`src/rtl/memory_access_unit.sv`:
```
// Clocked arbiter between the microcode sequencer and the program/variable RAM ports.
// One request in flight at a time; every output comes straight from a register.
module memory_access_unit #(
   parameter int ADDRESS_WIDTH = 16,
   parameter int DATA_WIDTH    = 16,
   parameter int P_RAM_LATENCY = 1,
   parameter int V_RAM_LATENCY = 1
) (
   input  logic                     clk,
   input  logic                     rst,
   input  logic                     req_valid,
   output logic                     req_ready,
   input  logic [2:0]               op,
   input  logic [ADDRESS_WIDTH-1:0] program_counter_address,
   input  logic [ADDRESS_WIDTH-1:0] input_address,
   input  logic [DATA_WIDTH-1:0]    input_data,
   output logic                     resp_valid,
   output logic [DATA_WIDTH-1:0]    resp_data,
   output logic                     resp_error,
   output logic                     busy,
   output logic                     p_ram_en,
   output logic                     p_ram_rw,
   output logic [ADDRESS_WIDTH-1:0] p_ram_address,
   output logic [DATA_WIDTH-1:0]    p_ram_data,
   input  logic [DATA_WIDTH-1:0]    p_ram_rdata,
   output logic                     v_ram_en,
   output logic                     v_ram_rw,
   output logic [ADDRESS_WIDTH-1:0] v_ram_address,
   output logic [DATA_WIDTH-1:0]    v_ram_data,
   input  logic [DATA_WIDTH-1:0]    v_ram_rdata
);

   typedef enum logic [1:0] {IDLE = 2'd0, ISSUE = 2'd1, WAIT = 2'd2, RESP = 2'd3} state_t;

   localparam logic [2:0] OP_LOAD   = 3'd1;
   localparam logic [2:0] OP_STORE  = 3'd2;
   localparam logic [2:0] OP_LOADV  = 3'd3;
   localparam logic [2:0] OP_STOREV = 3'd4;
   localparam logic [2:0] OP_PEEK   = 3'd5;
   localparam logic [3:0] P_LAT     = 4'(P_RAM_LATENCY);
   localparam logic [3:0] V_LAT     = 4'(V_RAM_LATENCY);

   state_t                     state_reg, state_next;
   logic [3:0]                 cnt_reg, cnt_next;
   logic                       sel_v_reg, sel_v_next;
   logic                       store_reg, store_next;
   logic                       req_ready_reg, req_ready_next;
   logic                       busy_reg, busy_next;
   logic                       resp_valid_reg, resp_valid_next;
   logic [DATA_WIDTH-1:0]      resp_data_reg, resp_data_next;
   logic                       resp_error_reg, resp_error_next;
   logic                       p_en_reg, p_en_next, p_rw_reg, p_rw_next;
   logic [ADDRESS_WIDTH-1:0]   p_addr_reg, p_addr_next;
   logic [DATA_WIDTH-1:0]      p_data_reg, p_data_next;
   logic                       v_en_reg, v_en_next, v_rw_reg, v_rw_next;
   logic [ADDRESS_WIDTH-1:0]   v_addr_reg, v_addr_next;
   logic [DATA_WIDTH-1:0]      v_data_reg, v_data_next;

   logic                       op_legal, op_to_v, op_store;
   logic [ADDRESS_WIDTH-1:0]   access_address;

   always_comb begin
      op_legal = 1'b0;
      op_to_v  = 1'b0;
      op_store = 1'b0;
      case (op)
         OP_LOAD:   op_legal = 1'b1;
         OP_STORE:  begin op_legal = 1'b1; op_store = 1'b1; end
         OP_LOADV:  begin op_legal = 1'b1; op_to_v = 1'b1; end
         OP_STOREV: begin op_legal = 1'b1; op_to_v = 1'b1; op_store = 1'b1; end
         OP_PEEK:   op_legal = 1'b1;
         default:   ;
      endcase
      // PEEK reads the word after the current PC, wrapping at the top of memory
      access_address = (op == OP_PEEK) ? program_counter_address + ADDRESS_WIDTH'(1)
                                       : input_address;
   end

   always_comb begin
      state_next      = state_reg;
      cnt_next        = cnt_reg;
      sel_v_next      = sel_v_reg;
      store_next      = store_reg;
      resp_valid_next = 1'b0;
      resp_data_next  = '0;
      resp_error_next = 1'b0;
      p_en_next       = 1'b0;
      p_rw_next       = 1'b0;
      p_data_next     = '0;
      p_addr_next     = p_addr_reg;
      v_en_next       = 1'b0;
      v_rw_next       = 1'b0;
      v_data_next     = '0;
      v_addr_next     = v_addr_reg;

      case (state_reg)
         IDLE: begin
            p_addr_next = program_counter_address;
            if (req_valid && req_ready_reg) begin
               if (op_legal) begin
                  state_next = ISSUE;
                  sel_v_next = op_to_v;
                  store_next = op_store;
                  cnt_next   = op_to_v ? V_LAT : P_LAT;
                  if (op_to_v) begin
                     v_en_next   = 1'b1;
                     v_rw_next   = op_store;
                     v_addr_next = access_address;
                     v_data_next = op_store ? input_data : '0;
                  end else begin
                     p_en_next   = 1'b1;
                     p_rw_next   = op_store;
                     p_addr_next = access_address;
                     p_data_next = op_store ? input_data : '0;
                  end
               end else begin
                  state_next      = RESP;
                  resp_valid_next = 1'b1;
                  resp_error_next = 1'b1;
               end
            end
         end
         // The counter runs from the strobe cycle, so latency 1 captures during ISSUE itself
         ISSUE, WAIT: begin
            if (store_reg) begin
               state_next      = RESP;
               resp_valid_next = 1'b1;
            end else if (cnt_reg == 4'd1) begin
               state_next      = RESP;
               cnt_next        = '0;
               resp_valid_next = 1'b1;
               resp_data_next  = sel_v_reg ? v_ram_rdata : p_ram_rdata;
            end else begin
               state_next = WAIT;
               cnt_next   = cnt_reg - 4'd1;
            end
         end
         RESP:    state_next = IDLE;
         default: state_next = IDLE;
      endcase

      req_ready_next = (state_next == IDLE);
      busy_next      = (state_next != IDLE);
   end

   always_ff @(posedge clk) begin
      if (rst) begin
         state_reg      <= IDLE;
         cnt_reg        <= '0;
         sel_v_reg      <= 1'b0;
         store_reg      <= 1'b0;
         req_ready_reg  <= 1'b1;
         busy_reg       <= 1'b0;
         resp_valid_reg <= 1'b0;
         resp_data_reg  <= '0;
         resp_error_reg <= 1'b0;
         p_en_reg       <= 1'b0;
         p_rw_reg       <= 1'b0;
         p_addr_reg     <= '0;
         p_data_reg     <= '0;
         v_en_reg       <= 1'b0;
         v_rw_reg       <= 1'b0;
         v_addr_reg     <= '0;
         v_data_reg     <= '0;
      end else begin
         state_reg      <= state_next;
         cnt_reg        <= cnt_next;
         sel_v_reg      <= sel_v_next;
         store_reg      <= store_next;
         req_ready_reg  <= req_ready_next;
         busy_reg       <= busy_next;
         resp_valid_reg <= resp_valid_next;
         resp_data_reg  <= resp_data_next;
         resp_error_reg <= resp_error_next;
         p_en_reg       <= p_en_next;
         p_rw_reg       <= p_rw_next;
         p_addr_reg     <= p_addr_next;
         p_data_reg     <= p_data_next;
         v_en_reg       <= v_en_next;
         v_rw_reg       <= v_rw_next;
         v_addr_reg     <= v_addr_next;
         v_data_reg     <= v_data_next;
      end
   end

   assign req_ready     = req_ready_reg;
   assign busy          = busy_reg;
   assign resp_valid    = resp_valid_reg;
   assign resp_data     = resp_data_reg;
   assign resp_error    = resp_error_reg;
   assign p_ram_en      = p_en_reg;
   assign p_ram_rw      = p_rw_reg;
   assign p_ram_address = p_addr_reg;
   assign p_ram_data    = p_data_reg;
   assign v_ram_en      = v_en_reg;
   assign v_ram_rw      = v_rw_reg;
   assign v_ram_address = v_addr_reg;
   assign v_ram_data    = v_data_reg;

endmodule

```
`config.mk`:
```
export PLATFORM = asap7
export DESIGN_NAME = memory_access_unit
export DESIGN_NICKNAME = d
export VERILOG_FILES = /design/src/rtl/memory_access_unit.sv
export SDC_FILE = /design/constraint.sdc
export NUM_CORES = 1
export LEC_CHECK = 0
export BUFFER_PORTS_ARGS = -buffer_cell BUFx2_ASAP7_75t_R
export CAP_MARGIN = 15
export CORE_MARGIN = 1
export CORE_UTILIZATION = 55
export CORNER = TC
export CTS_BUF_LIST = BUFx8_ASAP7_75t_R BUFx16f_ASAP7_75t_R
export CTS_CLUSTER_DIAMETER = 20
export DETAILED_ROUTE_END_ITERATION = 7
export HOLD_SLACK_MARGIN = 12.0
export PLACE_DENSITY = 0.86
export RECOVER_POWER = 100
export SETUP_SLACK_MARGIN = 30.0
export SLEW_MARGIN = 25
export SYNTH_ARGS = -nofsm -noshare
export SYNTH_HDL_FRONTEND = slang
export SYNTH_SLANG_ARGS = --single-unit
```
`constraint.sdc`:
```
# times in ps, capacitances in fF
create_clock -name clk -period 490 [get_ports clk]
set_input_delay 98 -clock clk [delete_from_list [all_inputs] [get_ports clk]]
set_output_delay 98 -clock clk [all_outputs]
set_load 1 [all_outputs]
```
==> metrics.cfg <==
[status]
status = completed

[die]
initial_core_util_pct = 56.5
die_x_um = 12.8
num_rows = 39
core_area_um2 = 113
pin_count = 174
dieHeight_um = 12.8
dieArea_um2 = 163

[timing]
fin_crit_sh_pct = 65.2
slew_viol_final = 0
post-route-min-period_ps = 320
clock_skew_ps = 3.85
setup_viol = 0
slew_headroom_pct = 58.2
tightest_slew_ps = 134
clock.fmax_ghz = 3.13
hold-worst-slack_ps = 57.9
rsz0062_at_grt = no
fin_tns_setup_ps = 0
hold_viol = 0

[worst_setup_path]
r2r-start = state_reg[0]
cp-end-kind = flop
arrival_ps = 370
start_kind = flop
crit_path_max_fanout = 20
r2r_cells = 5
r2r-end = v_ram_address[6]
critical_path_class = flop to flop
rrSetupSlack_ps = 170
required_ps = 541

[clock_tree]
post-cts-setup-buffers = 0
cts.sink_count = 96
htreeDepth = 3
clk_latency_ps = 56
cts_buffer_depth = 2
ctsHoldBuffers = 0
cts_tree = done
cts_buffers = 9
cts-resized-gates = 0
cts_root_buffer = BUFx8
clk_pin_slew_worst_paths_ps = 21

[final_layout]
area_delta_synth_final_pct = 25.9
final_cell_area_um2 = 80.5
final_nets = 761
drive_gt1_share_pct = 52.8
mostFrequentLayoutCells = 174 x BUFx2, 100 x INVx1, 96 x DFFHQNx1
n_fill_cell = 577
fin_cells = 758
final_common_cell = BUFx2
num_antenna_cells = 0

[synth]
syn_nets = 598
synth_warnings = 1
avgSynthCellArea_um2 = 0.125
synthCells = 512
synth_cell_types = 29
synth.yosys.seq_area_share_pct = 43.8
synth.cell_area_um2 = 63.9
synth_seq_cells = 96

[global_route]
grt_max_degree = 24
grt_pass1_vias = 4558
grt_use_total_pct = 10.0
grt_pass1_wl_mm = 2.13
overflow = 0

[drt]
viasPerCell = 6.42
num_vias = 4865
drt_iter0_drc = 117
route.detailed.drc = 0
wl_mm = 1.36
firstDrtPassIters = 2
ant_nets = 0
wl_per_cell_um = 1.79

[power]
p_leak_uw = 0.0746
vdd_drop_max_mv = 4.36
p_total_uw = 679
power_density_nw_per_um2 = 8440

[min_path]
min_to = p_ram_address[0]
hold_class = flop to flop
worstHoldStart = p_ram_address[0]
hold_depth = 1

[placement]
place_congestion = 0.579
dpl.hpwl_mm = 1.07
placed_area_um2 = 77.1
place_inst = 742
port_buffers = 173

[flow_run]
maxCapViolCount = 0

[cells in the mapped netlist, drive strengths merged]
cell	instances	area share [%]
OAI21	7	1.3
AO221	2	0.46
BUF	22	2.9
OA211	17	3.1
XNOR2	5	1.3
INV	100	6.9
DFFHQN	96	44
XOR2	10	2.6
AO32	4	0.73
AND2	84	11
NOR2	5	0.68
OR3	6	0.82
OA21	40	6.4
AND5	5	1.2
NAND2	13	1.8
AND4	5	0.80
AND3	24	3.3
OR2	12	1.6
AOI21	8	1.5
AOI211	5	1.4
AO22	2	0.46
AO21	39	5.3
OA31	1	0.34
[cell type report]
type                    instances  area, um2  area share, %
clock buffers                   9       1.57           1.96
clock inverters                 7       1.87           2.32
inverters                     100       4.37           5.43
multi-input cells             294       29.7           36.9
flip-flops and latches         96       28.0           34.8
well taps                      78       2.27           2.83
repair buffers                174       12.7           15.8
[kinds of logic (layout without fill, tap and decap cells)]
logic type	count (synthesis)	count (layout)	synth area share [%]
flops	96	96	43.8
simple gates	154	154	21.7
xor+xnor	15	15	3.85
buf+inv	122	290	9.74
compound gates	125	125	20.9
[per-stage QoR]
step / utilization, % / worst slack [ps]
finish: 71.1 / 170
global route: 71.1 / 157
CTS: 71.2 / 172
detailed placement: 68.1 / 134
global placement: 68.1 / 140
floorplan: - / 197
[critical path, cell delays in order (launching register included)]
cell and delay (ps):
DFFHQNx1 72, AND2x2 57, AND3x1 50, OAI21x1 56
AO21x1 38, OA211x2 35
[how the worst max path moves through the flow]
stage / from / to / slack (ps) / depth (start not counted)
after floorplan: program_counter_address[0] / p_ram_address[15] / 197 / 6
after global placement: rst / p_ram_data[14] / 140 / 4
after detailed placement: rst / v_ram_data[13] / 134 / 4
after CTS: state_reg[0] / v_ram_address[2] / 172 / 5
after global routing: state_reg[0] / v_ram_address[6] / 157 / 5
final: state_reg[0] / v_ram_address[6] / 170 / 5
[layer usage]
metal  GRT usage, %  routed length (um)  vias to the layer above
M6                0                   0                        0
M5             4.41                  85                        0
M7                0                   0                        -
M1                -                   -                     1953
M2             22.6                 488                     2444
M4             3.84                 186                       95
M3             18.5                 595                      373
[report_power, final]
| group | internal, uW | switching [uW] |
|---|---|---|
| Sequential | 285 | 17.3 |
| Clock | 74.3 | 94.4 |
| Combinational | 107 | 101 |
| Total | 466 | 213 |
Note: power is estimated with default switching activity, not from simulation.
